The PDK used here is ASAP7 with modified .lib files: the timing, capacitance and power values were changed, while the .lef, .gds and wire RC files are unchanged. All results below are for the modified .lib, and differ from what the original PDK gives.

`src/rtl/acc_operand_stage.sv`:
```
// ---------------------------------------------------------------------------
// acc_operand_stage
//
// Operand-fetch stage for a small accumulator machine. Holds an 8 x 8-bit
// register file plus an 8-bit accumulator. When an instruction is captured,
// acc_ctrl selects which storage element feeds each operand. The selected
// operands and flags are registered into a one-entry output holding slot.
//
// Handshake (both sides): a transfer happens on a rising edge where
// valid && ready are both high. The producer keeps its payload stable while
// valid is high and ready is low. in_ready = !out_valid || out_ready, so the
// slot refills in the same cycle it drains and runs back-to-back at full rate.
//
// Ports
//   clk, reset          single clock, synchronous active-high reset
//   in_valid/in_ready   upstream handshake for the decoded instruction
//   acc_ctrl[2:0]       operand-source code from the accumulator decoder
//   ra1, ra2 [2:0]      register-file read addresses
//   rf_we/rf_wa/rf_wd   register-file write port (rf[0] is writable)
//   acc_we/acc_wd       accumulator write port
//   rd1, rd2 [7:0]      registered operands
//   mov                 registered flag: accumulator-to-register move
//   ctrl_err            registered flag: acc_ctrl was an undefined code
//   out_valid/out_ready downstream handshake for the held instruction
//
// Build option
//   ACC_OPERAND_BYPASS_EN  when defined, a capture on the same edge as a
//                          write to the addressed register (or accumulator)
//                          takes the new write data. When undefined, the
//                          capture sees the pre-write value.
// ---------------------------------------------------------------------------
module acc_operand_stage (
  input  logic       clk,
  input  logic       reset,
  input  logic       in_valid,
  output logic       in_ready,
  input  logic [2:0] acc_ctrl,
  input  logic [2:0] ra1,
  input  logic [2:0] ra2,
  input  logic       rf_we,
  input  logic [2:0] rf_wa,
  input  logic [7:0] rf_wd,
  input  logic       acc_we,
  input  logic [7:0] acc_wd,
  output logic [7:0] rd1,
  output logic [7:0] rd2,
  output logic       mov,
  output logic       ctrl_err,
  output logic       out_valid,
  input  logic       out_ready
);

  // Operand-source codes. Anything not listed is undefined and is decoded
  // as a plain register/register read with ctrl_err raised.
  localparam logic [2:0] CTRL_RR  = 3'b000;
  localparam logic [2:0] CTRL_RA  = 3'b001;
  localparam logic [2:0] CTRL_AR  = 3'b010;
  localparam logic [2:0] CTRL_MOV = 3'b101;

  logic [7:0] rf [0:7];
  logic [7:0] acc;

  logic [7:0] rf_rd1_val;
  logic [7:0] rf_rd2_val;
  logic [7:0] acc_val;

  logic [7:0] sel_rd1;
  logic [7:0] sel_rd2;
  logic       sel_mov;
  logic       sel_err;

  logic       capture;

  assign in_ready = !out_valid || out_ready;
  assign capture  = in_valid && in_ready;

  // Storage read ports, with optional same-edge write forwarding.
  always_comb begin
    rf_rd1_val = rf[ra1];
    rf_rd2_val = rf[ra2];
    acc_val    = acc;
`ifdef ACC_OPERAND_BYPASS_EN
    if (rf_we && (rf_wa == ra1)) rf_rd1_val = rf_wd;
    if (rf_we && (rf_wa == ra2)) rf_rd2_val = rf_wd;
    if (acc_we)                  acc_val    = acc_wd;
`endif
  end

  // Operand-source decode.
  always_comb begin
    sel_rd1 = rf_rd1_val;
    sel_rd2 = rf_rd2_val;
    sel_mov = 1'b0;
    sel_err = 1'b0;
    case (acc_ctrl)
      CTRL_RR: begin
        sel_rd1 = rf_rd1_val;
        sel_rd2 = rf_rd2_val;
      end
      CTRL_RA: begin
        sel_rd1 = rf_rd1_val;
        sel_rd2 = acc_val;
      end
      CTRL_AR: begin
        sel_rd1 = acc_val;
        sel_rd2 = rf_rd2_val;
      end
      CTRL_MOV: begin
        sel_rd1 = rf_rd1_val;
        sel_rd2 = acc_val;
        sel_mov = 1'b1;
      end
      default: begin
        sel_rd1 = rf_rd1_val;
        sel_rd2 = rf_rd2_val;
        sel_err = 1'b1;
      end
    endcase
  end

  // Register file and accumulator. Writes ignore the handshake entirely;
  // reset takes priority over any write on the same edge.
  always_ff @(posedge clk) begin
    if (reset) begin
      for (int i = 0; i < 8; i++) rf[i] <= 8'h00;
      acc <= 8'h00;
    end else begin
      if (rf_we)  rf[rf_wa] <= rf_wd;
      if (acc_we) acc       <= acc_wd;
    end
  end

  // Output holding slot. Data only changes on capture, so later storage
  // writes never disturb an instruction that is waiting for out_ready.
  always_ff @(posedge clk) begin
    if (reset) begin
      out_valid <= 1'b0;
      rd1       <= 8'h00;
      rd2       <= 8'h00;
      mov       <= 1'b0;
      ctrl_err  <= 1'b0;
    end else if (capture) begin
      out_valid <= 1'b1;
      rd1       <= sel_rd1;
      rd2       <= sel_rd2;
      mov       <= sel_mov;
      ctrl_err  <= sel_err;
    end else if (out_ready) begin
      out_valid <= 1'b0;
    end
  end

endmodule

```
`config.mk`:
```
export PLATFORM = asap7
export DESIGN_NAME = acc_operand_stage
export DESIGN_NICKNAME = d
export VERILOG_FILES = /design/src/rtl/acc_operand_stage.sv
export SDC_FILE = /design/constraint.sdc
export NUM_CORES = 1
export LEC_CHECK = 0
export BUFFER_PORTS_ARGS = -buffer_cell BUFx2_ASAP7_75t_R
export CORE_UTILIZATION = 40
export CORNER = TC
export CTS_BUF_LIST = BUFx4_ASAP7_75t_R BUFx8_ASAP7_75t_R BUFx16f_ASAP7_75t_R
export DETAILED_ROUTE_END_ITERATION = 12
export SLEW_MARGIN = 15
export SYNTH_ARGS = -nofsm -noshare
export SYNTH_HDL_FRONTEND = slang
export SYNTH_SLANG_ARGS = --single-unit
export TC_NLDM_LIB_FILES = /design/modified/asap7sc7p5t_AO_RVT_TT_nldm_211120.lib /design/modified/asap7sc7p5t_INVBUF_RVT_TT_nldm_220122.lib /design/modified/asap7sc7p5t_OA_RVT_TT_nldm_211120.lib /design/modified/asap7sc7p5t_SIMPLE_RVT_TT_nldm_211120.lib /design/modified/asap7sc7p5t_SEQ_RVT_TT_nldm_220123.lib
```
`constraint.sdc`:
```
# times in ps, capacitances in fF
create_clock -name clk -period 345 [get_ports clk]
set_input_delay 69 -clock clk [delete_from_list [all_inputs] [get_ports clk]]
set_output_delay 69 -clock clk [all_outputs]
set_load 5 [all_outputs]
```
`asap7_excerpts/config.mk`:
```
# From asap7/config.mk (excerpt)
# A value set with ?= is a default, which the design's own settings replace.
export DONT_USE_CELLS          = *x1p*_ASAP7* *xp*_ASAP7*
export DONT_USE_CELLS          += SDF* ICG*
export IO_PLACER_H             ?= M4
export IO_PLACER_V             ?= M5
export MIN_ROUTING_LAYER       ?= M2
export MIN_CLK_ROUTING_LAYER   ?= M4
export MAX_ROUTING_LAYER       ?= M7
```
`asap7_excerpts/tech.lef`:
```
# From asap7/lef/asap7_tech_1x_201209.lef (excerpt)
LAYER M1
  TYPE ROUTING ;
  DIRECTION VERTICAL ;
  PITCH 0.036 ;
  WIDTH 0.018 ;
END M1
LAYER M2
  TYPE ROUTING ;
  DIRECTION HORIZONTAL ;
  WIDTH 0.018 ;
  PITCH 0.045 0.036 ;
END M2
LAYER M3
  TYPE ROUTING ;
  DIRECTION VERTICAL ;
  PITCH 0.036 ;
  WIDTH 0.018 ;
END M3
LAYER M4
  TYPE ROUTING ;
  DIRECTION HORIZONTAL ;
  PITCH 0.048 ;
  WIDTH 0.024 ;
END M4
LAYER M5
  TYPE ROUTING ;
  DIRECTION VERTICAL ;
  PITCH 0.048 ;
  WIDTH 0.024 ;
END M5
LAYER M6
  TYPE ROUTING ;
  DIRECTION HORIZONTAL ;
  PITCH 0.064 ;
  WIDTH 0.032 ;
END M6
LAYER M7
  TYPE ROUTING ;
  DIRECTION VERTICAL ;
  PITCH 0.064 ;
  WIDTH 0.032 ;
  TYPE ROUTING ;
  DIRECTION VERTICAL ;
END M7
# From asap7/lef/asap7sc7p5t_28_R_1x_220121a.lef (excerpt)
SITE asap7sc7p5t
  CLASS CORE ;
  SIZE 0.054 BY 0.270 ;
END asap7sc7p5t
```
`asap7_excerpts/setRC.tcl`:
```
# From asap7/setRC.tcl (excerpt)
# kohm/um and fF/um, for estimates until the routed wires are extracted.
set_layer_rc -layer M2 -resistance 4.62311E-02 -capacitance 1.84542E-01
set_layer_rc -layer M3 -resistance 3.63251E-02 -capacitance 1.53955E-01
set_layer_rc -layer M4 -resistance 2.03083E-02 -capacitance 1.89434E-01
set_layer_rc -layer M5 -resistance 1.93005E-02 -capacitance 1.71593E-01
set_layer_rc -layer M6 -resistance 1.18619E-02 -capacitance 1.76146E-01
set_layer_rc -layer M7 -resistance 1.25311E-02 -capacitance 1.47030E-01
set_wire_rc -signal -resistance 3.23151E-02 -capacitance 1.73323E-01
set_wire_rc -clock -resistance 5.13971E-02 -capacitance 1.44549E-01
```
`asap7_excerpts/modified/cells.lib`:
```
/* modified .lib: these are not the original PDK's values */
/* An excerpt, not the whole library; the values are the modified ones that the flow read. Cells:
   for some kinds of gate, the type with the most instances after synthesis of run 1. Some cells of
   the worst setup path after synthesis of run 1 are included. Delay tables are given for some arcs
   of that path, cut to the rows and columns near its slews and loads. Where several tables fit an
   arc's edges, the slowest sets its delay; tables that set no delay on this path are left out. The
   other tables are samples, cut to their first index points. All files have the units and
   conditions of the first. Everything else is left out. */
/* /design/modified/asap7sc7p5t_AO_RVT_TT_nldm_211120.lib (modified) */
library (asap7sc7p5t_AO_RVT_TT_nldm_211120) {
  delay_model : table_lookup;
  capacitive_load_unit (1,ff);
  leakage_power_unit : "1pW";
  time_unit : "1ps";
  voltage_unit : "1V";
  nom_voltage : 0.7;
  lu_table_template (delay_template_7x7_x1) {
    variable_1 : input_net_transition;
    variable_2 : total_output_net_capacitance;
  }
  cell (AO21x1_ASAP7_75t_R) {
    area : 0.08748;
    leakage_power () {
      value : 46.1065;
    }
    pin (Y) {
      direction : output;
      function : "(A1 * A2) + (B)";
      timing () {
        related_pin : "A1";
        timing_sense : positive_unate;
        timing_type : combinational;
        cell_rise (delay_template_7x7_x1) {
          index_1 ("5, 10");
          index_2 ("0.72, 1.44, 2.88");
          values ( \
            "17.3334, 20.7354, 26.9174", \
            "18.4851, 21.8855, 28.0618" \
          );
        }
      }
    }
    pin (A1) {
      direction : input;
      capacitance : 0.706152;
    }
    pin (A2) {
      direction : input;
      capacitance : 0.723925;
    }
    pin (B) {
      direction : input;
      capacitance : 0.724836;
    }
  }
}
/* /design/modified/asap7sc7p5t_INVBUF_RVT_TT_nldm_220122.lib (modified) */
library (asap7sc7p5t_INVBUF_RVT_TT_nldm_211120) {
  lu_table_template (delay_template_7x7_x1) {
    variable_1 : input_net_transition;
    variable_2 : total_output_net_capacitance;
  }
  cell (BUFx12f_ASAP7_75t_R) {
    area : 0.26244;
    pin (Y) {
      direction : output;
      function : "A";
      timing () {
        related_pin : "A";
        timing_sense : positive_unate;
        timing_type : combinational;
        cell_fall (delay_template_7x7_x1) {
          index_1 ("10, 20, 40");
          index_2 ("5.76, 11.52, 23.04");
          values ( \
            "18.4838, 20.8981, 24.9342", \
            "22.0549, 24.4603, 28.4685", \
            "28.1406, 30.6254, 34.7444" \
          );
        }
      }
    }
    pin (A) {
      direction : input;
      capacitance : 3.23317;
    }
  }
  cell (BUFx2_ASAP7_75t_R) {
    area : 0.0729;
    leakage_power () {
      value : 66.8487;
    }
    pin (Y) {
      direction : output;
      function : "A";
    }
    pin (A) {
      direction : input;
      capacitance : 0.737305;
    }
  }
  cell (BUFx6f_ASAP7_75t_R) {
    area : 0.1458;
    pin (Y) {
      direction : output;
      function : "A";
      timing () {
        related_pin : "A";
        timing_sense : positive_unate;
        timing_type : combinational;
        cell_fall (delay_template_7x7_x1) {
          index_1 ("5, 10, 20, 40");
          index_2 ("2.88, 5.76, 11.52, 23.04");
          values ( \
            "16.1729, 18.4664, 22.3014, 29.1468", \
            "18.0395, 20.3349, 24.1777, 31.0336", \
            "21.6856, 23.9485, 27.7916, 34.6312", \
            "27.8192, 30.1943, 34.171, 41.0667" \
          );
        }
      }
    }
    pin (A) {
      direction : input;
      capacitance : 1.65996;
    }
  }
  cell (INVx1_ASAP7_75t_R) {
    area : 0.04374;
    leakage_power () {
      value : 35.8112;
    }
    pin (Y) {
      direction : output;
      function : "!A";
      timing () {
        related_pin : "A";
        timing_sense : negative_unate;
        timing_type : combinational;
        cell_rise (delay_template_7x7_x1) {
          index_1 ("5, 10, 20");
          index_2 ("0.72, 1.44");
          values ( \
            "5.38758, 7.67618", \
            "6.7855, 9.0604", \
            "9.0427, 11.9095" \
          );
        }
      }
    }
    pin (A) {
      direction : input;
      capacitance : 0.626127;
    }
  }
}
/* /design/modified/asap7sc7p5t_OA_RVT_TT_nldm_211120.lib (modified) */
library (asap7sc7p5t_OA_RVT_TT_nldm_211120) {
  lu_table_template (delay_template_7x7_x1) {
    variable_1 : input_net_transition;
    variable_2 : total_output_net_capacitance;
  }
  power_lut_template (power_template_7x7_x1) {
    variable_1 : input_transition_time;
    variable_2 : total_output_net_capacitance;
  }
  cell (OA211x2_ASAP7_75t_R) {
    area : 0.11664;
    leakage_power () {
      value : 57.0406;
    }
    pin (Y) {
      direction : output;
      function : "(A1 * B * C) + (A2 * B * C)";
      internal_power () {
        related_pin : "C";
        when : "(!A1 * A2 * B)";
        rise_power (power_template_7x7_x1) {
          index_1 ("5, 10, 20");
          index_2 ("1.44, 2.88");
          values ( \
            "0.125891, 0.130026", \
            "0.124573, 0.128801", \
            "0.123634, 0.127538" \
          );
        }
      }
    }
    pin (A1) {
      direction : input;
      capacitance : 0.707733;
    }
    pin (A2) {
      direction : input;
      capacitance : 0.749517;
    }
    pin (B) {
      direction : input;
      capacitance : 0.571027;
    }
    pin (C) {
      direction : input;
      capacitance : 0.586458;
    }
  }
  cell (OAI21x1_ASAP7_75t_R) {
    area : 0.11664;
    pin (Y) {
      direction : output;
      function : "(!A1 * !A2) + (!B)";
      timing () {
        related_pin : "B";
        timing_sense : negative_unate;
        timing_type : combinational;
        when : "(!A1 * A2)";
        cell_rise (delay_template_7x7_x1) {
          index_1 ("5, 10, 20");
          index_2 ("0.72, 1.44, 2.88");
          values ( \
            "5.94253, 7.45546, 10.4614", \
            "7.67856, 9.31762, 12.2626", \
            "10.161, 12.3993, 16.0472" \
          );
        }
      }
    }
    pin (A1) {
      direction : input;
      capacitance : 1.61298;
    }
    pin (A2) {
      direction : input;
      capacitance : 1.38112;
    }
    pin (B) {
      direction : input;
      capacitance : 1.8135;
    }
  }
}
/* /design/modified/asap7sc7p5t_SIMPLE_RVT_TT_nldm_211120.lib (modified) */
library (asap7sc7p5t_SIMPLE_RVT_TT_nldm_211120) {
  lu_table_template (delay_template_7x7_x1) {
    variable_1 : input_net_transition;
    variable_2 : total_output_net_capacitance;
  }
  power_lut_template (power_template_7x7_x1) {
    variable_1 : input_transition_time;
    variable_2 : total_output_net_capacitance;
  }
  cell (AND2x2_ASAP7_75t_R) {
    area : 0.08748;
    leakage_power () {
      value : 79.3866;
    }
    pin (Y) {
      direction : output;
      function : "(A * B)";
      timing () {
        related_pin : "A";
        timing_sense : positive_unate;
        timing_type : combinational;
        cell_rise (delay_template_7x7_x1) {
          index_1 ("5, 10");
          index_2 ("1.44, 2.88, 5.76");
          values ( \
            "20.7989, 24.6342, 31.2977", \
            "22.0954, 25.9191, 32.6082" \
          );
        }
      }
    }
    pin (A) {
      direction : input;
      capacitance : 0.531659;
    }
    pin (B) {
      direction : input;
      capacitance : 0.578954;
    }
  }
  cell (NAND2x1_ASAP7_75t_R) {
    area : 0.08748;
    leakage_power () {
      value : 47.4425;
    }
    pin (Y) {
      direction : output;
      function : "(!A) + (!B)";
      timing () {
        related_pin : "A";
        timing_sense : negative_unate;
        timing_type : combinational;
        cell_rise (delay_template_7x7_x1) {
          index_1 ("5, 10, 20");
          index_2 ("0.72, 1.44");
          values ( \
            "9.6507, 12.4074", \
            "11.246, 14.0932", \
            "14.6482, 17.4417" \
          );
        }
      }
      internal_power () {
        related_pin : "B";
        rise_power (power_template_7x7_x1) {
          index_1 ("5, 10");
          index_2 ("0.72, 1.44, 2.88");
          values ( \
            "0.100825, 0.104836, 0.108085", \
            "0.0968588, 0.100001, 0.103636" \
          );
        }
      }
    }
    pin (A) {
      direction : input;
      capacitance : 1.0892;
    }
    pin (B) {
      direction : input;
      capacitance : 1.08936;
    }
  }
  cell (NOR3x1_ASAP7_75t_R) {
    area : 0.16038;
    leakage_power () {
      value : 67.4539;
    }
    pin (Y) {
      direction : output;
      function : "(!A * !B * !C)";
      timing () {
        related_pin : "A";
        timing_sense : negative_unate;
        timing_type : combinational;
        cell_rise (delay_template_7x7_x1) {
          index_1 ("5, 10, 20");
          index_2 ("0.72, 1.44, 2.88");
          values ( \
            "8.70518, 11.5435, 17.057", \
            "9.98459, 12.9017, 18.3741", \
            "12.2616, 15.6162, 21.112" \
          );
        }
      }
    }
    pin (A) {
      direction : input;
      capacitance : 1.61848;
    }
    pin (B) {
      direction : input;
      capacitance : 1.5722;
    }
    pin (C) {
      direction : input;
      capacitance : 1.5193;
    }
  }
  cell (OR3x1_ASAP7_75t_R) {
    area : 0.08748;
    pin (Y) {
      direction : output;
      function : "(A) + (B) + (C)";
      timing () {
        related_pin : "C";
        timing_sense : positive_unate;
        timing_type : combinational;
        cell_fall (delay_template_7x7_x1) {
          index_1 ("20, 40, 80");
          index_2 ("1.44, 2.88, 5.76");
          values ( \
            "50.7413, 59.3927, 74.4248", \
            "56.1773, 64.8885, 79.8784", \
            "64.112, 73.1257, 88.376" \
          );
        }
      }
    }
    pin (A) {
      direction : input;
      capacitance : 0.845858;
    }
    pin (B) {
      direction : input;
      capacitance : 0.790879;
    }
    pin (C) {
      direction : input;
      capacitance : 0.791288;
    }
  }
  cell (OR3x2_ASAP7_75t_R) {
    area : 0.10206;
    pin (Y) {
      direction : output;
      function : "(A) + (B) + (C)";
      timing () {
        related_pin : "B";
        timing_sense : positive_unate;
        timing_type : combinational;
        cell_fall (delay_template_7x7_x1) {
          index_1 ("10, 20");
          index_2 ("1.44, 2.88, 5.76, 11.52");
          values ( \
            "51.7141, 57.7732, 67.4345, 83.5611", \
            "55.1787, 61.24, 70.9214, 87.0696" \
          );
        }
      }
    }
    pin (A) {
      direction : input;
      capacitance : 0.845788;
    }
    pin (B) {
      direction : input;
      capacitance : 0.78809;
    }
    pin (C) {
      direction : input;
      capacitance : 0.830072;
    }
  }
  cell (OR4x1_ASAP7_75t_R) {
    area : 0.10206;
    leakage_power () {
      value : 32.866;
    }
    pin (Y) {
      direction : output;
      function : "(A) + (B) + (C) + (D)";
    }
    pin (A) {
      direction : input;
      capacitance : 0.85253;
    }
    pin (B) {
      direction : input;
      capacitance : 0.789153;
    }
    pin (C) {
      direction : input;
      capacitance : 0.783321;
    }
    pin (D) {
      direction : input;
      capacitance : 0.811142;
    }
  }
}
/* /design/modified/asap7sc7p5t_SEQ_RVT_TT_nldm_220123.lib (modified) */
library (asap7sc7p5t_SEQ_RVT_TT_nldm_220123) {
  lu_table_template (delay_template_7x7) {
    variable_1 : input_net_transition;
    variable_2 : total_output_net_capacitance;
  }
  power_lut_template (passive_power_template_7x1) {
    variable_1 : input_transition_time;
  }
  cell (DFFHQNx1_ASAP7_75t_R) {
    area : 0.2916;
    leakage_power () {
      value : 89.5974;
    }
    pin (QN) {
      direction : output;
      function : "IQN";
      timing () {
        related_pin : "CLK";
        timing_sense : non_unate;
        timing_type : rising_edge;
        cell_rise (delay_template_7x7) {
          index_1 ("5, 10");
          index_2 ("0.72, 1.44");
          values ( \
            "50.6364, 55.8992", \
            "52.5002, 57.7689" \
          );
        }
      }
    }
    pin (CLK) {
      direction : input;
      capacitance : 0.488978;
      internal_power () {
        when : "(!D * !QN)";
        fall_power (passive_power_template_7x1) {
          index_1 ("5, 10");
          values ( \
            "0.378732, 0.376467" \
          );
        }
      }
    }
    pin (D) {
      direction : input;
      capacitance : 0.575587;
    }
    ff (IQN,IQNN) {
      clocked_on : "CLK";
      next_state : "!D";
    }
  }
}
```
Results with the modified .lib:
# == The excerpt's cells in the synthesized netlist of run 1 ==
# synth_cells_by_type
cell_type,n,area_um2
DFFHQNx1,91,26.536
NAND2x1,79,6.911
INVx1,70,3.062
OA211x2,59,6.882
AO21x1,44,3.849
OAI21x1,43,5.016
BUFx2,28,2.041
OR4x1,18,1.837
OR3x1,18,1.575
NOR3x1,16,2.566
AND2x2,7,0.612
BUFx6f,6,0.875
BUFx12f,4,1.050
OR3x2,1,0.102
other types (12),99,10.541
total,583,73.454

# == Slew, load and delay along the worst setup path after synthesis of run 1 ==
# OpenSTA, ideal clock, no wires.
# synth_path_start
kind,input port to flip-flop
port_arrival_ps,69.0
# synth_arcs
cell_type,arc,edge_in_out,input_transition_ps,load_fF,arc_delay_ps
BUFx6f,A->Y,fall->fall,0.0,7.50,17.8
OR3x2,B->Y,fall->fall,13.5,3.17,59.9
OR3x1,C->Y,fall->fall,30.0,1.66,54.8
BUFx6f,A->Y,fall->fall,26.9,14.11,31.5
BUFx12f,A->Y,fall->fall,21.4,10.41,24.4
OAI21x1,B->Y,fall->rise,11.9,0.83,8.4
OA21x2,B->Y,rise->rise,22.5,0.58,23.8
# synth_path_end
t_arrival_ps,289.6
t_required_ps,325.7
setup_slack_ps,36.0

Results with the modified .lib:
==> impl_metrics.env, run 1 <==
export IMPL_path_delay_family="flip-flops"
export IMPL_grt_pass1_vias=4778
export IMPL_dieArea_sq_um=241.8
export IMPL_place_ws_ps=18.09
export IMPL_synthArstFlopShare=0
export IMPL_wl_mm=1.641
export IMPL_crit_start="out_valid"
export IMPL_reg2reg_slack_ps=71
export IMPL_groute_usage_overall=0.08248
export IMPL_ys_seq_elements=91
export IMPL_fin_setup_tns_ps=0
export IMPL_fp_dieH_um=15.55
export IMPL_cts_resized=0
export IMPL_ff2ff_path_depth=5
export IMPL_vias_per_cell=7.250
export IMPL_hold_ws_ps=17.06
export IMPL_final_antenna_net_count=0
export IMPL_synth_most_common_cell="DFFHQNx1"
export IMPL_finalHoldViolations=0
export IMPL_synth_ff_type="DFFHQNx1"
export IMPL_cp_cell_sequence="OR2x2 -> BUFx2"
export IMPL_io_pins=54
export IMPL_timing_final_ws_setup_ps=56.90
export IMPL_powerDensity_mw_per_mm2=6064
export IMPL_dp_hpwl_mm=1.209
export IMPL_postCtsSetupRepairBufs=0
export IMPL_layout_nets=656
export IMPL_synth_area_leader_cell="DFFHQNx1"
export IMPL_drt_pre_antenna_iters=4
export IMPL_final_cells=724
export IMPL_clk_pin_slew_ps=28
export IMPL_max_stage_delay_ps=63
export IMPL_peakVddDrop_uv=1597
export IMPL_h_tree_depth=3
export IMPL_syn_inst=583
export IMPL_grt_pass1_wl_mm=2.528
export IMPL_place_congestion=0.5978
export IMPL_drt_iter0_drc=125
export IMPL_synth_cell_area_sq_um=73.45
export IMPL_pwr_share_comb=0.239
export IMPL_endpoint="in_ready"
export IMPL_worst_pin_slew_ps=116.8
export IMPL_yosysTopAreaCellShare=0.3613
export IMPL_crit_fanout=4
export IMPL_area_delta_synth_final_pct=8.376
export IMPL_setup_viol=0
export IMPL_switching_share=0.4147
export IMPL_seqPwrFrac=0.478
export IMPL_reg2reg_to="rd2[4]"
export IMPL_arrival_ps=219
export IMPL_n_antenna_cell=0
export IMPL_power_share_clock=0.283
export IMPL_synth_cell_types=26
export IMPL_clock_path_buffers=2
export IMPL_drive_above_1_share=0.3403
export IMPL_rsz0062_at_grt="no"
export IMPL_clkLatencyLatePin_ps=71
export IMPL_finalClockSkew_ps=5.445
export IMPL_fmaxAchievable_ghz=3.471
export IMPL_numCtsBuffers=9
export IMPL_grt_max_degree=54
export IMPL_initial_core_util=0.4113
export IMPL_min_from="in_valid"
export IMPL_internal_power_uw=282.5
export IMPL_hp_class="in2reg"
export IMPL_yosys_top_cells_area="DFFHQNx1, NAND2x1, OA211x2"
export IMPL_power_leakage_uw=0.03112
export IMPL_syn_nets=617
export IMPL_end_kind="output pin"
export IMPL_synthAdderAreaFrac=0
export IMPL_fin_crit_sh=0.8351
export IMPL_dp_cells=709
export IMPL_path_buf_inv=1
export IMPL_synth_comb_area_leader="compound AO/OA/AOI/OAI gates"
export IMPL_overflow=0
export IMPL_routed_via_count=5249
export IMPL_holdBufCountCts=0
export IMPL_required_ps=276
export IMPL_hold_path_cell_count=3
export IMPL_critPathKind="reg2out"
export IMPL_fin_crit_ps=288.1
export IMPL_max_slew_margin=0.6350
export IMPL_synth_common_cells="DFFHQNx1, NAND2x1, INVx1"
export IMPL_p_switching_uw=200.2
export IMPL_synth_compound_area_share=0.3313
export IMPL_drv_cap=0
export IMPL_dieWidth_um=15.55
export IMPL_outcome="finished clean"
export IMPL_clockRootBuffer="BUFx4"
export IMPL_path_depth=2
export IMPL_start_kind="flop"
export IMPL_core_sq_um=178.6
export IMPL_cts_tree="built"
export IMPL_syn_avg_cell_area_sq_um=0.1260
export IMPL_slew_violations=0
export IMPL_synth_xor_area_share=0
export IMPL_r2r_start="out_valid"
export IMPL_avgRoutedWirePerCell_um=2.267
export IMPL_rows=49
export IMPL_drcViolationCount=0
export IMPL_slowest_stage="DFFHQNx1"
export IMPL_io_buffers=53
export IMPL_clock_sinks=91
export IMPL_yosysWarnings=1
export IMPL_yosysSeqAreaShare=0.3613
export IMPL_yosys_area_share_simple=0.2023
-- worst min-delay path, cell delays in order --
cell	delay, ps
BUFx2	18
INVx1	8
AOI21x1	9
-- cells in the final DEF (no fill, tap or decap), drive strengths merged --
cell type | synthesis | final
OR3 | 19 | 19
AO32 | 8 | 8
OR4 | 18 | 18
OAI21 | 43 | 43
NOR3 | 16 | 16
BUF | 46 | 84
DFFHQN | 91 | 91
AOI221 | 3 | 3
INV | 70 | 75
AND3 | 5 | 5
AND2 | 7 | 7
OA21 | 57 | 57
AOI211 | 1 | 1
OR5 | 1 | 1
NOR2 | 4 | 4
NAND2 | 80 | 80
OA211 | 59 | 59
OR2 | 1 | 1
AO21 | 44 | 44
AOI21 | 9 | 9
AND5 | 1 | 1
-- kinds of logic (layout without fill, tap and decap cells) --
kind of cell / Yosys count / after routing
flip-flops: 91 / 91
AO/OA/AOI/OAI: 224 / 224
AND/OR/NAND/NOR: 152 / 152
buffers and inverters: 116 / 159
-- final cells by class --
class | count | area, sq um
flip-flops and latches | 91 | 26.54
clock inverters | 5 | 0.2624
clock buffers | 10 | 1.094
inverters | 70 | 3.062
well taps | 98 | 2.858
fillers | 934 | 99.00
multi-input cells | 376 | 39.19
repair buffers | 74 | 6.605
-- how the worst min path moves through the flow --
stage	slack [ps]	endpoint
floorplan	63	ctrl_err
global placement	65	ctrl_err
detailed placement	64	ctrl_err
CTS	15	out_valid
global route	13	out_valid
finish	17	out_valid
-- power groups by stage --
stage	Sequential (uW)	Clock, uW	Combinational, uW
final	231	137	115
after global routing	232	147	121
after CTS	231	139	115
after detailed placement	240	0	115
after global placement	239	0	114
after floorplan	238	0	90.4
-- metrics by stage --
step                cell area [sq um]  power, uW  utilization
finish                          79.61      482.7       0.4457
global route                    79.61      499.8       0.4457
CTS                             79.61      485.2       0.4457
detailed placement              78.25      354.8       0.4381
global placement                78.25      353.4       0.4381
floorplan                       73.45      328.0            -
-- flip-flops by register name, summed over array words and instances, names as in the netlist --
signal,cells
rf,64
mov,1
rd1,8
ctrl_err,1
out_valid,1
rd2,8
acc,8
-- routing by layer --
layer	GRT usage	vias up	wire [um]
M4	0.01908	24	121
M7	0	-	0
M2	0.2057	2890	732
M5	0.02116	0	28
M1	-	2101	-
M3	0.1562	234	758
M6	0	0	0
Note: power is estimated with default switching activity, not from simulation.
==> run 2, diff against run 1 <==
Settings changed: ABC_AREA set to 1.
Clock period 345 ps to 264 ps, I/O delays scaled along.
Results with the modified .lib:
==> run 2 against run 1 <==
Synthesized cell count up 14%. Sequential share of layout area down 3.6 points. Highest routed layer unchanged. Clock skew up 2.1 ps. Synthesized area up 11%. Worst hold slack worse by 1.5 ps. Combinational power up 63%. Critical path depth up 1. First-iteration DRC count up 8.8%. Count of clock-buffer cells in the layout down 1. Worst setup slack worse by 43 ps. Cell count up 14%. Total power up 40%.
==> impl_metrics.env, run 2 <==
export IMPL_outcome="finished clean"
export IMPL_power_share_clock=0.286
export IMPL_dieWidth_um=16.26
export IMPL_rows=52
export IMPL_syn_inst=667
export IMPL_cts_tree="built"
export IMPL_final_cell_mix="DFFHQNx1, OAI21x1, NAND2x1"
export IMPL_clk_pin_slew_ps=29
export IMPL_final_antenna_net_count=0
export IMPL_n_antenna_cell=0
export IMPL_wl_mm=1.863
export IMPL_synth_cell_area_sq_um=81.33
export IMPL_initial_core_util=0.4079
export IMPL_worst_pin_slew_ps=122.0
export IMPL_p_switching_uw=312.0
export IMPL_grt_max_degree=36
export IMPL_path_delay_family="flip-flops"
export IMPL_crit_fanout=4
export IMPL_clockRootBuffer="BUFx4"
export IMPL_n_fill_cell=1021
export IMPL_synth_ff_type="DFFHQNx1"
export IMPL_finalHoldViolations=0
export IMPL_routed_via_count=5768
export IMPL_finalClockSkew_ps=7.575
export IMPL_yosys_top_cells_area="DFFHQNx1, OAI21x1, AOI21x1"
export IMPL_hp_class="in2reg"
export IMPL_largest_reg_flops=64
export IMPL_max_stage_delay_ps=66
export IMPL_grt_pass1_vias=5308
export IMPL_ys_seq_elements=91
export IMPL_synth_area_leader_cell="DFFHQNx1"
export IMPL_final_cells=823
export IMPL_syn_nets=701
export IMPL_r2r_start="out_valid"
export IMPL_synth_common_cells="DFFHQNx1, OAI21x1, NAND2x1"
export IMPL_dieArea_sq_um=264.3
export IMPL_critPathKind="reg2out"
export IMPL_wl_m4_um=127
export IMPL_crit_start="out_valid"
export IMPL_end_kind="output pin"
export IMPL_slew_violations=0
export IMPL_overflow=0
export IMPL_hold_path_cell_count=4
export IMPL_pwr_share_comb=0.277
export IMPL_drt_iter0_drc=136
export IMPL_peakVddDrop_uv=2988
export IMPL_fin_crit_sh=0.9467
export IMPL_avgRoutedWirePerCell_um=2.264
export IMPL_regMostFlops="rf"
export IMPL_drt_pre_antenna_iters=3
export IMPL_arrival_ps=197
export IMPL_clkLatencyLatePin_ps=74
export IMPL_hold_path_end="mov"
export IMPL_synthArstFlopShare=0
export IMPL_io_buffers=53
export IMPL_max_slew_margin=0.6188
export IMPL_h_tree_depth=3
export IMPL_mostFrequentLayoutCell="DFFHQNx1"
export IMPL_switching_share=0.4602
export IMPL_dp_hpwl_mm=1.487
export IMPL_path_buf_inv=2
export IMPL_fin_crit_ps=249.9
export IMPL_drv_cap=0
export IMPL_seqPwrFrac=0.436
export IMPL_yosysWarnings=1
export IMPL_clock_path_buffers=2
export IMPL_grt_pass1_wl_mm=2.860
export IMPL_layout_nets=750
export IMPL_yosysSeqAreaShare=0.3263
export IMPL_yosysTopAreaCellShare=0.3263
export IMPL_reg2reg_slack_ps=17
export IMPL_fp_dieH_um=16.26
export IMPL_min_from="acc_ctrl[2]"
export IMPL_setup_viol=0
export IMPL_internal_power_uw=365.9
export IMPL_required_ps=211
export IMPL_place_congestion=0.5590
export IMPL_rsz0062_at_grt="no"
export IMPL_synth_most_common_cell="DFFHQNx1"
export IMPL_core_sq_um=199.4
export IMPL_clock_sinks=91
export IMPL_slowest_stage="DFFHQNx1"
export IMPL_dp_cells=801
export IMPL_synth_cell_types=21
export IMPL_powerDensity_mw_per_mm2=7600
export IMPL_syn_avg_cell_area_sq_um=0.1219
export IMPL_seqCellArea_sq_um=26.54
export IMPL_io_pins=54
export IMPL_start_kind="flop"
export IMPL_power_leakage_uw=0.03319
export IMPL_ff2ff_path_depth=7
export IMPL_area_delta_synth_final_pct=9.681
export IMPL_cp_cell_sequence="NOR2x1 -> INVx3 -> BUFx4f"
export IMPL_groute_usage_overall=0.08622
export IMPL_multiInputGateArea_sq_um=46.76
export IMPL_vias_per_cell=7.009
export IMPL_dr_wl_m3_um=899
export IMPL_m2Wirelength_um=803
export IMPL_numCtsBuffers=9
export IMPL_fmaxAchievable_ghz=4.001
export IMPL_drive_above_1_share=0.2253
export IMPL_fin_setup_tns_ps=0
export IMPL_drcViolationCount=0
export IMPL_reg2reg_to="mov"
run 2: changes by cell type after synthesis, moves of 18 or more:
cell / change
AOI21x1: +50
NAND3x1: +33
AO21x1: +31
OR4x1: -18
NOR2x1: +51
OA211x2: -59
OAI21x1: +44
run 2: worst max-delay path by stage:
| stage | endpoint | slack [ps] | cells past startpoint |
|---|---|---|---|
| after floorplan | ctrl_err | 22 | 6 |
| after global placement | rf[7][5] | 10 | 5 |
| after detailed placement | rf[0][2] | 5 | 6 |
| after CTS | in_ready | 0.9 | 3 |
| after global routing | in_ready | 6 | 3 |
| final | in_ready | 14 | 3 |
run 2: power groups by stage:
stage	clock network [uW]	logic, uW	registers, uW
floorplan	0	157	305
global placement	0	185	307
detailed placement	0	187	307
CTS	196	188	296
global route	207	197	297
finish	194	188	296
run 2: cell families after synthesis:
logic type	Yosys count	share of synthesized area
compound gates	270	0.3559
buf+inv	132	0.09878
flops	91	0.3263
simple gates	174	0.2191
run 2: metal layers:
metal | part of all wire | GRT usage
M5 | 0.018 | 0.01916
M4 | 0.068 | 0.01815
M7 | 0 | 0
M2 | 0.43 | 0.2091
M6 | 0 | 0
M3 | 0.48 | 0.1712
run 2: layout make-up:
| cell class | instances | share of cell area |
|---|---|---|
| clock inverter | 5 | 0.005557 |
| sequential | 91 | 0.2975 |
| clock buffer | 9 | 0.01030 |
| tap | 104 | 0.03400 |
| timing repair buffer | 90 | 0.08728 |
| multi-input combinational | 444 | 0.5242 |
| inverter | 80 | 0.04119 |
run 2: tightest hold or removal path: stages:
cell and delay (ps):
BUFx2 18, NAND2x1 11, AO21x1 18, INVx1 5
run 2: per-stage QoR:
step                      instance area [sq um]    util  setup WS [ps]  power (uW)  hold WS (ps)
after global routing                      89.20  0.4474          6.194       700.9         11.75
final                                     89.20  0.4474          14.08       677.9         15.54
after floorplan                           81.33       -          22.36       462.1         57.13
after detailed placement                  87.14  0.4370          4.845       494.2         58.82
after CTS                                 88.68  0.4447         0.9043       678.9       0.07005
after global placement                    87.14  0.4370          9.670       492.4         58.38
run 2: what timing repair did:
| item | 4_1_cts | 5_1_grt |
|---|---|---|
| gates resized for setup | 3 | 0 |
| cloned | 0 | 0 |
| hold endpoints to repair | 2 | 6 |
| setup buffers | 0 | 1 |
| pin swaps | 0 | 1 |
| hold buffers | 2 | 6 |
| endpoints found under the setup margin | 1 | 2 |
==> run 3, diff against run 2 <==
Settings changed: REMOVE_ABC_BUFFERS set to 1.
Clock period 264 ps to 210 ps, I/O delays scaled along.
Results with the modified .lib:
==> run 3 against run 2 <==
Worst setup slack worse by 54 ps. The run now ends with setup timing unresolved. Cell count increased by 4.0%. Highest routed layer unchanged. Cell area up 4.9%. Global-route usage is 0.67 points higher. Die area unchanged. Sequential share of layout area down 1.4 points.
==> impl_metrics.env, run 3 (same netlist as run 2, synthesis figures left out) <==
export IMPL_h_tree_depth=3
export IMPL_grt_pass1_vias=5521
export IMPL_grt_pass1_wl_mm=3.054
export IMPL_fin_crit_ps=249.4
export IMPL_hold_path_cell_count=4
export IMPL_post_dp_cell_area_sq_um=89.89
export IMPL_crit_start="out_valid"
export IMPL_outcome="complete, but fails checks"
export IMPL_drv_cap=0
export IMPL_peakVddDrop_uv=3005
export IMPL_slowest_stage="DFFHQNx1"
export IMPL_numCtsBuffers=9
export IMPL_dieArea_sq_um=264.3
export IMPL_powerDensity_mw_per_mm2=9359
export IMPL_hp_class="in2reg"
export IMPL_ff2ff_path_depth=7
export IMPL_drive_above_1_share=0.2566
export IMPL_setup_viol=37
export IMPL_dieWidth_um=16.26
export IMPL_overflow=0
export IMPL_seqCellArea_sq_um=26.54
export IMPL_groute_usage_overall=0.09295
export IMPL_clock_path_buffers=2
export IMPL_multiInputGateArea_sq_um=46.93
export IMPL_routed_via_count=5916
export IMPL_reg2reg_slack_ps=-31
export IMPL_clk_pin_slew_ps=29
export IMPL_internal_power_uw=483.7
export IMPL_fmaxAchievable_ghz=4.009
export IMPL_p_switching_uw=392.0
export IMPL_max_stage_delay_ps=67
export IMPL_reg2reg_to="ctrl_err"
export IMPL_violations="setup timing"
export IMPL_grt_max_degree=23
export IMPL_layout_nets=781
export IMPL_pwr_share_comb=0.292
export IMPL_core_sq_um=199.4
export IMPL_power_leakage_uw=0.03653
export IMPL_rows=52
export IMPL_place_congestion=0.5773
export IMPL_worst_pin_slew_ps=86.67
export IMPL_mostFrequentLayoutCell="DFFHQNx1"
export IMPL_drt_pre_antenna_iters=4
export IMPL_switching_share=0.4476
export IMPL_seqPwrFrac=0.424
export IMPL_io_pins=54
export IMPL_p_total_uw=875.7
export IMPL_dp_hpwl_mm=1.532
export IMPL_finalClockSkew_ps=4.923
export IMPL_final_area_sq_um=93.56
export IMPL_utilization=0.4692
export IMPL_clockRootBuffer="BUFx4"
export IMPL_rsz0062_at_grt="yes"
export IMPL_n_antenna_cell=0
export IMPL_crit_fanout=2
export IMPL_drcViolationCount=0
export IMPL_hold_path_end="mov"
export IMPL_wl_mm=1.945
export IMPL_start_kind="flop"
export IMPL_cp_cell_sequence="NOR2x1 -> INVx2 -> BUFx6f -> BUFx6f"
export IMPL_drt_iter0_drc=80
export IMPL_cts_tree="built"
export IMPL_min_from="acc_ctrl[2]"
export IMPL_timing_final_ws_setup_ps=-39.44
export IMPL_clock_sinks=91
export IMPL_finalHoldViolations=0
export IMPL_largest_reg_flops=64
export IMPL_required_ps=168
export IMPL_clkLatencyLatePin_ps=71
export IMPL_initial_core_util=0.4079
export IMPL_io_buffers=53
export IMPL_n_fill_cell=994
export IMPL_power_share_clock=0.284
export IMPL_slew_violations=0
export IMPL_fp_dieH_um=16.26
export IMPL_r2r_start="out_valid"
export IMPL_end_kind="output pin"
export IMPL_fin_crit_sh=1.188
export IMPL_final_cell_mix="DFFHQNx1, OAI21x1, NAND2x1"
export IMPL_max_slew_margin=0.7292
export IMPL_cp_common_cell="BUFx6f"
export IMPL_critPathKind="reg2out"
export IMPL_vias_per_cell=6.911
export IMPL_regMostFlops="rf"
export IMPL_avgRoutedWirePerCell_um=2.272
export IMPL_area_delta_synth_final_pct=15.04
export IMPL_arrival_ps=207
export IMPL_final_antenna_net_count=0
==> run 3: cell count changes in the layout (fill, tap and decap cells not counted), sizes merged <==
cell / before / now
BUF: 99 / 130
INV: 85 / 86
AND2: 5 / 6
==> run 3: power groups by stage <==
stage / Sequential [uW] / Clock (uW) / Combinational, uW
2_1_floorplan: 383 / 0 / 156
3_3_place_gp: 386 / 0 / 244
3_5_place_dp: 386 / 0 / 246
4_1_cts: 372 / 252 / 256
5_1_grt: 373 / 266 / 268
6_report: 372 / 248 / 256
==> run 3: per-layer routing <==
| layer | global-route usage | vias up | wire length, um |
|---|---|---|---|
| M7 | 0 | - | 0 |
| M6 | 0 | 0 | 0 |
| M5 | 0.02039 | 0 | 35 |
| M4 | 0.02068 | 26 | 148 |
| M3 | 0.1814 | 292 | 924 |
| M2 | 0.2287 | 3252 | 836 |
| M1 | - | 2346 | - |
==> run 3: worst max-delay path: cells and delay by family, from the launching register on <==
family,cells,cell delay (ps)
DFF,1,67
buffers and inverters,3,48
and+or+nand+nor,1,21
==> run 3: area by class of cell <==
type                    instances  area share
multi-input cells             445      0.5016
flip-flops and latches         91      0.2836
repair buffers                119      0.1242
inverters                      80     0.03974
well taps                     104     0.03241
clock buffers                  11     0.01356
clock inverters                 5    0.003740
repair inverters                1    0.001091
==> run 3: worst max path at each step <==
| stage | to | depth (start not counted) | slack [ps] |
|---|---|---|---|
| 3_3_place_gp | rf[3][4] | 6 | -21 |
| 5_1_grt | in_ready | 4 | -48 |
| 4_1_cts | in_ready | 4 | -44 |
| 6_report | in_ready | 4 | -39 |
| 3_5_place_dp | rf[3][0] | 6 | -22 |
| 2_1_floorplan | rf[1][0] | 5 | -71 |
==> run 3: what timing repair did <==
item,4_1_cts,5_1_grt
cloned,2,0
setup buffers,6,1
endpoints found under the setup margin,36,38
hold endpoints to repair,8,0
hold buffers,8,0
pin swaps,3,0
resized for setup,32,0
==> run 3: through the flow <==
step / setup WS, ps / std cells / hold slack, ps / setup TNS (ps)
finish: -39.44 / 856 / 4.617 / -366.9
global route: -48.38 / 856 / 0.7669 / -646.7
CTS: -43.55 / 855 / 2.252 / -421.1
detailed placement: -22.29 / 823 / 58.77 / -1271
global placement: -21.22 / 823 / 58.65 / -1239
floorplan: -70.94 / 615 / 36.15 / -3228
